**config.mk**
```make
export PLATFORM = asap7
export DESIGN_NAME = spi_fifo_shifter
export DESIGN_NICKNAME = d
export VERILOG_FILES = /design/src/rtl/spi_fifo_shifter.sv
export SDC_FILE = /design/constraint.sdc
export NUM_CORES = 1
export LEC_CHECK = 0
export ABC_CLOCK_PERIOD_IN_PS = 630
export BUFFER_PORTS_ARGS = -buffer_cell BUFx4_ASAP7_75t_R
export CAP_MARGIN = 5
export CORE_UTILIZATION = 59
export CORNER = WC
export CTS_CLUSTER_DIAMETER = 15
export CTS_CLUSTER_SIZE = 40
export DETAILED_ROUTE_END_ITERATION = 10
export PLACE_DENSITY = 0.87
export SYNTH_ARGS = -nofsm -noshare
export SYNTH_HDL_FRONTEND = slang
export SYNTH_SLANG_ARGS = --single-unit
```
**constraint.sdc**
```tcl
# times in ps, capacitances in fF
create_clock -name clk -period 630 [get_ports clk]
set_input_delay 63 -clock clk [delete_from_list [all_inputs] [get_ports clk]]
set_output_delay 63 -clock clk [all_outputs]
set_load 10 [all_outputs]
```
**src/rtl/spi_fifo_shifter.sv**
```systemverilog
// Byte-wide SPI master with TX/RX FIFOs, selectable CPOL and bit order.
// RX byte counter limits receive-only bursts.
module spi_fifo_shifter #(
    parameter int DIV_W      = 8,
    parameter int LEN_W      = 13,
    parameter int FIFO_DEPTH = 4
) (
    input  logic                          clk,
    input  logic                          reset_n,
    input  logic [DIV_W-1:0]              clk_div,
    input  logic [1:0]                    mode,
    input  logic                          cpol,
    input  logic                          lsb_first,
    input  logic [LEN_W-1:0]              new_rx_length,
    input  logic                          set_rx_length,
    input  logic                          wr_req,
    input  logic [7:0]                    data_in,
    input  logic                          rd_req,
    output logic [7:0]                    data_out,
    output logic                          tx_full,
    output logic                          rx_empty,
    output logic [$clog2(FIFO_DEPTH):0]   tx_level,
    output logic [$clog2(FIFO_DEPTH):0]   rx_level,
    output logic                          busy,
    input  logic                          MISO,
    output logic                          MOSI,
    output logic                          SCLK
);

    localparam int AW = $clog2(FIFO_DEPTH);
    localparam logic [AW:0] DEPTH = (AW+1)'(FIFO_DEPTH);
    localparam logic [1:0] M_STOP = 2'd0;
    localparam logic [1:0] M_RX   = 2'd1;
    localparam logic [1:0] M_TX   = 2'd2;
    localparam logic [1:0] M_BOTH = 2'd3;

    typedef enum logic [1:0] {IDLE, SHIFTING, UNLOAD} state_t;

    state_t            state_q, state_d;
    logic [7:0]        txm_q [FIFO_DEPTH];
    logic [7:0]        rxm_q [FIFO_DEPTH];
    logic [AW:0]       tx_wp_q, tx_rp_q, rx_wp_q, rx_rp_q;
    logic [7:0]        sr_q;
    logic              sclk_q, cpol_q, lsb_q;
    logic [1:0]        mode_q;
    logic [DIV_W-1:0]  clk_cnt_q;
    logic [2:0]        bit_cnt_q;
    logic [LEN_W-1:0]  rx_len_q;

    logic tx_push, tx_pop, rx_push, rx_pop, tx_empty, rx_room;
    logic start_rx, start_tx, start_both, start;
    logic edge_hit, trail, last_bit;

    assign tx_level = tx_wp_q - tx_rp_q;
    assign rx_level = rx_wp_q - rx_rp_q;
    assign tx_full  = (tx_level == DEPTH);
    assign tx_empty = (tx_level == '0);
    assign rx_empty = (rx_level == '0);
    assign rx_room  = (rx_level < DEPTH);
    assign tx_push  = wr_req && !tx_full;
    assign rx_pop   = rd_req && !rx_empty;
    assign data_out = rxm_q[rx_rp_q[AW-1:0]];

    assign start_rx   = (mode == M_RX) && (rx_len_q != '0) && rx_room;
    assign start_tx   = (mode == M_TX) && !tx_empty;
    assign start_both = (mode == M_BOTH) && !tx_empty && rx_room;
    assign start      = start_rx || start_tx || start_both;

    // a trailing edge is SCLK leaving the active (!cpol) level
    assign edge_hit = (clk_cnt_q == clk_div);
    assign trail    = edge_hit && (sclk_q != cpol_q);
    assign last_bit = trail && (bit_cnt_q == 3'd7);

    assign MOSI = lsb_q ? sr_q[0] : sr_q[7];
    assign SCLK = sclk_q;

    // FIFO storage, written on accepted pushes
    always_ff @(posedge clk) begin
        if (tx_push) txm_q[tx_wp_q[AW-1:0]] <= data_in;
        if (rx_push) rxm_q[rx_wp_q[AW-1:0]] <= sr_q;
    end

    // FIFO pointers; full/empty come from pointer difference
    always_ff @(posedge clk) begin
        if (!reset_n) begin
            tx_wp_q <= '0;
            tx_rp_q <= '0;
            rx_wp_q <= '0;
            rx_rp_q <= '0;
        end else begin
            if (tx_push) tx_wp_q <= tx_wp_q + 1'b1;
            if (tx_pop)  tx_rp_q <= tx_rp_q + 1'b1;
            if (rx_push) rx_wp_q <= rx_wp_q + 1'b1;
            if (rx_pop)  rx_rp_q <= rx_rp_q + 1'b1;
        end
    end

    // state register
    always_ff @(posedge clk) begin
        if (!reset_n) state_q <= IDLE;
        else          state_q <= state_d;
    end

    // next-state logic
    always_comb begin
        state_d = state_q;
        unique case (state_q)
            IDLE:     if (start) state_d = SHIFTING;
            SHIFTING: if (last_bit)
                          state_d = (mode_q == M_RX || mode_q == M_BOTH)
                                  ? UNLOAD : IDLE;
            UNLOAD:   state_d = IDLE;
            default:  state_d = IDLE;
        endcase
    end

    // FSM outputs
    always_comb begin
        busy    = (state_q != IDLE);
        rx_push = (state_q == UNLOAD);
        tx_pop  = (state_q == IDLE) && (start_tx || start_both);
    end

    // shifter datapath: SCLK divider, bit counter, shift register, RX count
    always_ff @(posedge clk) begin
        if (!reset_n) begin
            sclk_q    <= 1'b0;
            sr_q      <= 8'hFF;
            clk_cnt_q <= '0;
            bit_cnt_q <= '0;
            rx_len_q  <= '0;
            mode_q    <= M_STOP;
            cpol_q    <= 1'b0;
            lsb_q     <= 1'b0;
        end else begin
            unique case (state_q)
                IDLE: begin
                    sclk_q    <= cpol;
                    clk_cnt_q <= '0;
                    bit_cnt_q <= '0;
                    if (set_rx_length) rx_len_q <= new_rx_length;
                    if (start) begin
                        mode_q <= mode;
                        cpol_q <= cpol;
                        lsb_q  <= lsb_first;
                        sr_q   <= (mode == M_RX) ? 8'hFF
                                : txm_q[tx_rp_q[AW-1:0]];
                    end
                end
                SHIFTING: begin
                    if (edge_hit) begin
                        sclk_q    <= ~sclk_q;
                        clk_cnt_q <= '0;
                        if (trail) begin
                            sr_q      <= lsb_q ? {MISO, sr_q[7:1]}
                                               : {sr_q[6:0], MISO};
                            bit_cnt_q <= bit_cnt_q + 3'd1;
                        end
                    end else begin
                        clk_cnt_q <= clk_cnt_q + 1'b1;
                    end
                end
                UNLOAD: begin
                    if (mode_q == M_RX && rx_len_q != '0)
                        rx_len_q <= rx_len_q - 1'b1;
                end
                default: ;
            endcase
        end
    end

endmodule

```
==> results of run 1 <==
sequential cells by signal, indices dropped and copies added, names as in the netlist, named ones only:
name	flops
bit_cnt_q	3
state_q	2
rx_len_q	13
sr_q	8
lsb_q	1
rx_wp_q	3
rx_rp_q	3
txm_q	32
rxm_q	32
tx_rp_q	3
mode_q	2
cpol_q	1
tx_wp_q	3
SCLK	1
clk_cnt_q	8
layout make-up:
cell class	instances	area, um2
Clock inverter	3	0.219
Fill cell	724	47.6
Tap cell	90	2.62
Multi-Input combinational cell	483	48.6
Sequential cell	119	34.7
Inverter	78	3.48
Timing Repair Buffer	73	6.98
Clock buffer	29	5.35
cell usage after synthesis, types with 3 or more instances:
master,instances,area [um2]
OR4x1,6,0.612
AOI21x1,12,1.40
OA211x2,33,3.85
OR3x1,33,2.89
INVx1,76,3.32
AND3x1,26,2.27
OA21x2,57,5.82
BUFx3,3,0.262
OAI21x1,5,0.583
AO22x1,3,0.394
OR2x2,5,0.437
NOR2x1,54,4.72
AND2x2,52,4.55
OAI22x1,5,0.729
XNOR2x1,3,0.525
AO21x1,76,6.65
XOR2x2,6,0.962
XNOR2x2,14,2.25
OA33x2,6,0.875
NAND2x1,70,6.12
DFFHQNx1,119,34.7
BUFx2,43,3.13
worst reg2reg max path: cells and delay by family (launching register included):
family | cells | stage delay [ps]
simple gates | 2 | 70
buf+inv | 2 | 53
xor+xnor | 2 | 97
compound gates | 3 | 201
fa+ha+maj | 1 | 43
flops | 1 | 99
stage by stage:
step	instance area [um2]	setup WS (ps)	utilization (%)
CTS	102	43.2	68.1
global placement	95.7	64.5	64.0
global route	102	20.2	68.2
finish	102	43.6	68.2
detailed placement	95.7	48.4	64.0
floorplan	90.3	39.0	-
path summary, 6_finish.rpt:
check | from | endpoint | slack [ps] | depth (start not counted)
max | rx_rp_q[0]$_SDFFE_PN0P_ | lsb_q$_SDFFE_PN0P_ | 44 | 10
min | mode[0] | mode_q[0]$_SDFFE_PN0P_ | 9 | 2
max reg2reg | rx_rp_q[0]$_SDFFE_PN0P_ | lsb_q$_SDFFE_PN0P_ | 44 | 10
min reg2reg | rxm_q[1][1]$_DFFE_PP_ | rxm_q[1][1]$_DFFE_PP_ | 82 | 1
routing by layer:
layer  vias up  global-route usage, %  share of wire (%)
M3         293                   19.2                 50
M6           0                      0                  0
M7           -                      0                  0
M5           0                   2.98                3.4
M1        2508                      -                  -
M4          56                   3.60                8.3
M2        3320                   21.4                 39
cell families (layout without fill, tap and decap cells):
family | after synthesis | in the layout | synth area share, %
AO/OA/AOI/OAI | 205 | 205 | 24.0
XOR/XNOR | 23 | 23 | 4.13
adder cells (fa/ha/maj) | 2 | 2 | 0.452
buffers and inverters | 125 | 183 | 7.75
flip-flops | 119 | 119 | 38.4
AND/OR/NAND/NOR | 253 | 253 | 25.3
power breakdown:
group / total (mW) / switching, mW / leakage [nW] / internal, mW
combinational: 0.270 / 0.138 / 837 / 0.131
clock: 0.207 / 0.0710 / 111 / 0.136
sequential: 0.286 / 0.0375 / 349 / 0.249
total: 0.763 / 0.246 / 1300 / 0.516
==> flow_summary.ini, run 1 <==
[worst_setup_path]
cp_slowest_cell = DFFHQNx1
worst_path_most_repeated_cell = XNOR2x1
critical-path-max-stage-delay_ps = 99
worstPathArrival_ps = 685
crit_chain = INVx1, AND2x2, FAx1, XNOR2x1, XNOR2x1, INVx5, AO221x1, AO21x1, NAND2x1, OA211x2
cp.required_ps = 728
critPathBufInv = 2
path_delay_family = compound AO/OA/AOI/OAI gates
cp-end-kind = flop
worstSetupStartpointType = flop
crit_fanout = 8
criticalPathCategory = reg -> reg

[placement]
post-place-cells = 833
routabilityCongestion = 0.550
portBuffers = 57
hpwl_mm = 1.12

[finish]
antenna_cells = 0
nets = 813
instances_no_fill = 875
syn_to_final_growth_pct = 12.9
drive_above_1_share_pct = 36.7
layout_common_cells = DFFHQNx1 (117), INVx1 (76), AO21x1 (76), NAND2x1 (70), BUFx4 (58)
layout_commonest_cell = DFFHQNx1

[hold_path]
worstHoldPathType = in -> reg

[routing]
dr_wl_m3_um = 792
dr_wl_m4_um = 133
routedWlPerCell_um = 1.83
wirelength_mm = 1.60
drt_iter0_markers = 150
viasPerCell = 7.06
vias = 6177
ant_nets = 0
drc = 0
dr.pass1.iters = 4
wl_m2_um = 621

[die]
die_y_um = 14.4
die-width_um = 14.4
initial_utilization_pct = 60.4
dieArea_um2 = 207
core_area_um2 = 150
ios = 58
rows = 45

[logic_synthesis]
synth_top_flop_cell = DFFHQNx1
synth_warnings = 1
synthArstFlopShare_pct = 0
syn_nets = 768
ys_ff_latch = 119
ys_seq_area_share_pct = 38.4
syn_inst = 727
avgSynthCellArea_um2 = 0.124
synth_area_um2 = 90.3
synth_cell_type_count = 38

[power_and_ir_drop]
static-leakage-power_nw = 1300
power.density_nw_per_um2 = 7480
vdd_drop_max_uv = 2200
power_mw = 0.763

[sta]
setup_viol = 0
max_freq_mhz = 1710
hold-worst-slack_ps = 8.67
finalCritPeriodShare_pct = 93.1
rsz0062_at_grt = no
tightest_slew_ps = 242
hold_viol_final = 0
max_slew_margin_pct = 24.5
layout_min_cycle_time_ps = 586
finalMaxSlewViolations = 0
skew_ps = 7.42
tns_ps = 0

[clock_network]
htreeDepth = 4
clkLatencyLatePin_ps = 122
postCtsResizedCells = 0
numCtsBuffers = 17
root_buffer = BUFx4
cts.path.max_buffers = 2
clock_sinks = 119
hold_buffers = 8
cts_setup_buffers = 0
cts_tree = done
clk_pin_slew_ps = 21

[global_route]
grt_pass1_wl_mm = 2.63
grt.total_usage_pct = 9.67
grt_start_max_net_pins = 48
grt_pass1_vias = 5878
grt.overflow.total = 0

[run_status]
status = complete, no violations

[flow_run]
maxCapViolCount = 0
Power figures use the tool's default switching activity.
==> run 2, diff against run 1 <==
ABC_AREA = 1   (was default)
CTS_CLUSTER_SIZE = 14   (was 40)
==> flow_summary.ini, run 2 <==
[routing]
vias = 6135
dr.pass1.iters = 3
routedWlPerCell_um = 1.69
ant_nets = 0
dr_wl_m4_um = 125
wl_m2_um = 589
viasPerCell = 6.83
drt_iter0_markers = 100
dr_wl_m3_um = 750
drc = 0
wirelength_mm = 1.52

[worst_setup_path]
crit_chain = INVx1, NOR2x1, FAx1, XOR2x1, XOR2x2, AND2x4, BUFx4
reg2reg_from = tx_wp_q[0]$_SDFFE_PN0P_
worstSetupStartpointType = flop
cp-end-kind = primary output
regToRegSetupSlack_ps = 46
cp_slowest_cell = DFFHQNx1
path_delay_family = buffers and inverters
criticalPathCategory = reg -> out
worstPathArrival_ps = 541
crit_fanout = 5
critPathBufInv = 2
critical-path-max-stage-delay_ps = 101
reg2reg_depth = 11
r2r-end = txm_q[2][6]$_DFFE_PP_
cp.required_ps = 567

[hold_path]
worstHoldPathType = in -> reg
hold_end = txm_q[1][5]$_DFFE_PP_
min_from = data_in[5]
hold_depth = 3

[sta]
max_slew_margin_pct = 24.1
hold_viol_final = 0
rsz0062_at_grt = no
finalCritPeriodShare_pct = 95.8
max_freq_mhz = 1660
tightest_slew_ps = 243
tns_ps = 0
skew_ps = 7.77
setup_viol = 0
layout_min_cycle_time_ps = 604
finalMaxSlewViolations = 0

[run_status]
status = complete, no violations

[clock_network]
clk_pin_slew_ps = 22
cts_tree = done
cts.path.max_buffers = 2
numCtsBuffers = 17
clkLatencyLatePin_ps = 121
clock_sinks = 119
htreeDepth = 4
cts_setup_buffers = 0
root_buffer = BUFx4

[logic_synthesis]
yosys.area.top_type = DFFHQNx1
synth_comb_area_leader = compound AO/OA/AOI/OAI gates
synth_xor_xnor_area_share_pct = 4.19
synth_area_um2 = 92.2
synth_top_cell_area_share_pct = 37.6
synth_warnings = 1
avgSynthCellArea_um2 = 0.125
synth_cell_type_count = 34
ys_seq_area_share_pct = 37.6
synth_top_flop_cell = DFFHQNx1
ys_ff_latch = 119
syn_inst = 735
synth.most_common_cell = AO21x1
synthArstFlopShare_pct = 0
syn_nets = 776
synthTopCellsByArea = DFFHQNx1 (38%), AO21x1 (14%), NOR2x1 (11%), NAND2x1 (5.2%), AOI21x1 (3.7%)
synth_commonest_cells = AO21x1 (143), DFFHQNx1 (119), NOR2x1 (114)
synth-compound-area-share_pct = 26.9
synthAdderAreaFrac_pct = 0.443
synthSimpleGateAreaFrac_pct = 24.1

[global_route]
grt.total_usage_pct = 9.18
grt_pass1_vias = 5967
grt_pass1_wl_mm = 2.58
grt_start_max_net_pins = 27
grt.overflow.total = 0

[flow_run]
maxCapViolCount = 0

[finish]
syn_to_final_growth_pct = 13.2
drive_above_1_share_pct = 26.7
layout_common_cells = AO21x1 (143), DFFHQNx1 (119), NOR2x1 (114), INVx1 (62), BUFx4 (58)
nets = 836
antenna_cells = 0
regArea_um2 = 34.7
multi_input_area_um2 = 51.3
fillCellCount = 714
layout_commonest_cell = AO21x1
fin_util_pct = 67.4

[power_and_ir_drop]
power.density_nw_per_um2 = 7020
power_switching_mw = 0.232
p_seq_share_pct = 36.5
p_int_mw = 0.499
pwr-share-clk_pct = 28.6
combPwrFrac_pct = 34.9
swShare_pct = 31.7
vdd_drop_max_uv = 2410
static-leakage-power_nw = 1250

[die]
die-width_um = 14.5
core_area_um2 = 155
rows = 46
ios = 58
die_y_um = 14.5
dieArea_um2 = 210
initial_utilization_pct = 59.5

[placement]
hpwl_mm = 1.14
routabilityCongestion = 0.536
portBuffers = 57
## run 2: repair_timing
action,4_1_cts,5_1_grt
hold endpoints to repair,33,0
resized for setup,0,1
setup endpoints to repair,0,1
hold buffers,9,0
## run 2: layer usage
metal,global-route usage (%),share of wire [%],up-vias
M5,2.87,3.5,0
M3,18.6,49,269
M6,0,0,0
M1,-,-,2530
M2,20.2,39,3288
M4,3.00,8.2,48
M7,0,0,-
## run 2: power groups by stage
| stage | clock [mW] | sequential, mW | combinational, mW |
|---|---|---|---|
| 2_1_floorplan | 0 | 0.269 | 0.221 |
| 3_3_place_gp | 0 | 0.272 | 0.250 |
| 3_5_place_dp | 0 | 0.273 | 0.254 |
| 4_1_cts | 0.211 | 0.268 | 0.256 |
| 5_1_grt | 0.217 | 0.270 | 0.267 |
| 6_report | 0.209 | 0.268 | 0.255 |
## run 2: kinds of logic after synthesis
group,after synthesis
AO/OA/AOI/OAI,246
XOR/XNOR,24
adder cells (fa/ha/maj),2
buffers and inverters,99
flip-flops,119
AND/OR/NAND/NOR,245
## run 2: worst max path at each step
stage,start,end,slack (ps),cells past startpoint
CTS,rx_wp_q[0]$_SDFFE_PN0P_,rx_empty,16,7
global placement,tx_wp_q[0]$_SDFFE_PN0P_,txm_q[2][7]$_DFFE_PP_,70,11
global route,tx_wp_q[0]$_SDFFE_PN0P_,tx_full,5,7
detailed placement,tx_wp_q[0]$_SDFFE_PN0P_,txm_q[0][7]$_DFFE_PP_,54,11
floorplan,tx_wp_q[0]$_SDFFE_PN0P_,tx_wp_q[2]$_SDFFE_PN0P_,14,12
finish,tx_wp_q[0]$_SDFFE_PN0P_,tx_full,26,7
## run 2: final cells by class
class	instances	share of cell area, %
clock buffer	26	5.11
clock inverter	4	0.279
inverter	65	2.77
multi-input combinational	517	49.2
sequential	119	33.2
tap	92	2.57
timing repair buffer	75	6.83
## run 2: worst reg2reg max path, delay by kind of cell, from the launching register on
kind | cells | stage delay, ps
adders and majority gates | 1 | 49
buffers and inverters | 2 | 117
xor gates and xnor gates | 2 | 97
DFF | 1 | 101
and+or+nand+nor | 5 | 169
AOI/OAI and AO/OA | 1 | 42
## run 2: per-stage QoR
stage / setup slack [ps] / cells / hold slack (ps) / power, mW / cell area, um2
3_5_place_dp: 54.4 / 859 / 78.0 / 0.527 / 98.1
6_report: 26.4 / 898 / 16.6 / 0.732 / 104
2_1_floorplan: 14.3 / 735 / 74.5 / 0.490 / 92.2
5_1_grt: 5.04 / 898 / 10.4 / 0.754 / 104
3_3_place_gp: 69.8 / 859 / 76.2 / 0.522 / 98.1
4_1_cts: 16.5 / 898 / 13.7 / 0.734 / 104
==> run 3, diff against run 2 <==
CELL_PAD_IN_SITES_DETAIL_PLACEMENT = 1   (was default)
CELL_PAD_IN_SITES_GLOBAL_PLACEMENT = 1   (was default)
CORE_UTILIZATION = 48   (was 59)
CTS_CLUSTER_DIAMETER = 50   (was 15)
PLACE_DENSITY = 0.88   (was 0.87)
==> flow_summary.ini, run 3 (same netlist as run 2, synthesis figures left out) <==
[run_status]
status = complete, no violations

[clock_network]
numCtsBuffers = 17
htreeDepth = 4
clock_sinks = 119
cts_tree = done
cts.path.max_buffers = 2
clkLatencyLatePin_ps = 123
clk_pin_slew_ps = 22
root_buffer = BUFx4

[routing]
drt_iter0_markers = 152
drc = 0
viasPerCell = 6.73
wirelength_mm = 1.78
ant_nets = 0
dr.pass1.iters = 4
vias = 6151
routedWlPerCell_um = 1.95

[placement]
post-place-cells = 872
hpwl_mm = 1.30
routabilityCongestion = 0.556
place_ws_ps = 43.4
dpl_cell_area_um2 = 98.6
portBuffers = 57

[worst_setup_path]
crit_chain = INVx1, FAx1, XOR2x2, XOR2x2, AND3x1, BUFx4
crit_cells = 6
critPathBufInv = 2
path_delay_family = XOR/XNOR gates
worst_path_most_repeated_cell = XOR2x2
criticalPathCategory = reg -> out
cp_slowest_cell = DFFHQNx1
reg2reg_depth = 11
cp.required_ps = 567
cp-end-kind = primary output
worstPathArrival_ps = 541
critical-path-max-stage-delay_ps = 111
crit_fanout = 5
worstSetupStartpointType = flop

[finish]
drive_above_1_share_pct = 27.3
antenna_cells = 0
instances_no_fill = 914
fin_area_um2 = 106
syn_to_final_growth_pct = 14.4
fillCellCount = 1306
layout_commonest_cell = AO21x1
layout_common_cells = AO21x1 (143), DFFHQNx1 (119), NOR2x1 (114), INVx1 (61), BUFx4 (58)
nets = 840

[die]
die_y_um = 15.9
rows = 51
core_area_um2 = 190
ios = 58
initial_utilization_pct = 48.4
dieArea_um2 = 251
die-width_um = 15.9

[sta]
hold-worst-slack_ps = 15.2
tns_ps = 0
fin_ws_ps = 26.4
tightest_slew_ps = 248
setup_viol = 0
skew_ps = 7.78
layout_min_cycle_time_ps = 604
rsz0062_at_grt = no
finalCritPeriodShare_pct = 95.8
max_freq_mhz = 1660
hold_viol_final = 0
max_slew_margin_pct = 22.4
finalMaxSlewViolations = 0

[hold_path]
worstHoldPathType = in -> reg
hold_depth = 5

[power_and_ir_drop]
power.density_nw_per_um2 = 7150
pwr-share-clk_pct = 30.2
static-leakage-power_nw = 1270
combPwrFrac_pct = 34.2
swShare_pct = 32.1
vdd_drop_max_uv = 2160
p_int_mw = 0.511
p_seq_share_pct = 35.5
power_switching_mw = 0.242

[global_route]
grt.total_usage_pct = 8.99
grt_pass1_vias = 6252
grt.overflow.total = 0
grt_start_max_net_pins = 27
grt_pass1_wl_mm = 2.92

[flow_run]
maxCapViolCount = 0
-- run 3: cell count changes in the layout (fill, tap and decap cells not counted), sizes merged --
cell  delta
BUF      +4
INV      +2
-- run 3: worst min-delay path: stages --
cell and delay (ps):
BUFx4 34, INVx1 15, AOI22x1 14, NAND2x1 18
AOI21x1 15
-- run 3: power groups by stage --
stage | combinational [mW] | sequential [mW] | clock [mW]
6_report | 0.258 | 0.268 | 0.228
5_1_grt | 0.271 | 0.270 | 0.236
4_1_cts | 0.260 | 0.268 | 0.229
3_5_place_dp | 0.257 | 0.273 | 0
3_3_place_gp | 0.252 | 0.272 | 0
2_1_floorplan | 0.221 | 0.269 | 0
-- run 3: worst paths after layout --
kind / start / end / slack [ps]
max: rx_rp_q[1]$_SDFFE_PN0P_ / rx_empty / 26
min: new_rx_length[11] / rx_len_q[11]$_SDFFE_PN0P_ / 15
max reg2reg: tx_wp_q[0]$_SDFFE_PN0P_ / txm_q[0][6]$_DFFE_PP_ / 50
min reg2reg: bit_cnt_q[2]$_SDFFE_PN0P_ / bit_cnt_q[2]$_SDFFE_PN0P_ / 77
-- run 3: layer usage --
layer,wire (um),global-route usage [%],share of wire (%)
M2,688,19.3,39
M6,0,0,0
M5,56,2.73,3.1
M7,0,0,0
M3,921,19.1,52
M4,114,2.46,6.4
-- run 3: cell type report --
cell class,instances,area (um2),area share (%)
Sequential cell,119,34.7,32.9
Clock buffer,26,5.66,5.36
Timing Repair Buffer,79,7.42,7.03
Tap cell,102,2.97,2.82
Inverter,65,2.90,2.75
Clock inverter,6,0.510,0.484
Multi-Input combinational cell,517,51.3,48.7
-- run 3: repair_timing --
| item | in CTS | in global routing |
|---|---|---|
| setup buffers | 0 | 1 |
| hold buffers | 9 | 0 |
| endpoints found under the setup margin | 0 | 2 |
| gates resized for setup | 0 | 2 |
| endpoints found under the hold margin | 33 | 0 |
-- run 3: through the flow --
stage / util (%) / power, mW
5_1_grt: 55.4 / 0.777
3_5_place_dp: 51.8 / 0.531
3_3_place_gp: 51.8 / 0.524
2_1_floorplan: - / 0.490
4_1_cts: 55.4 / 0.758
6_report: 55.4 / 0.754
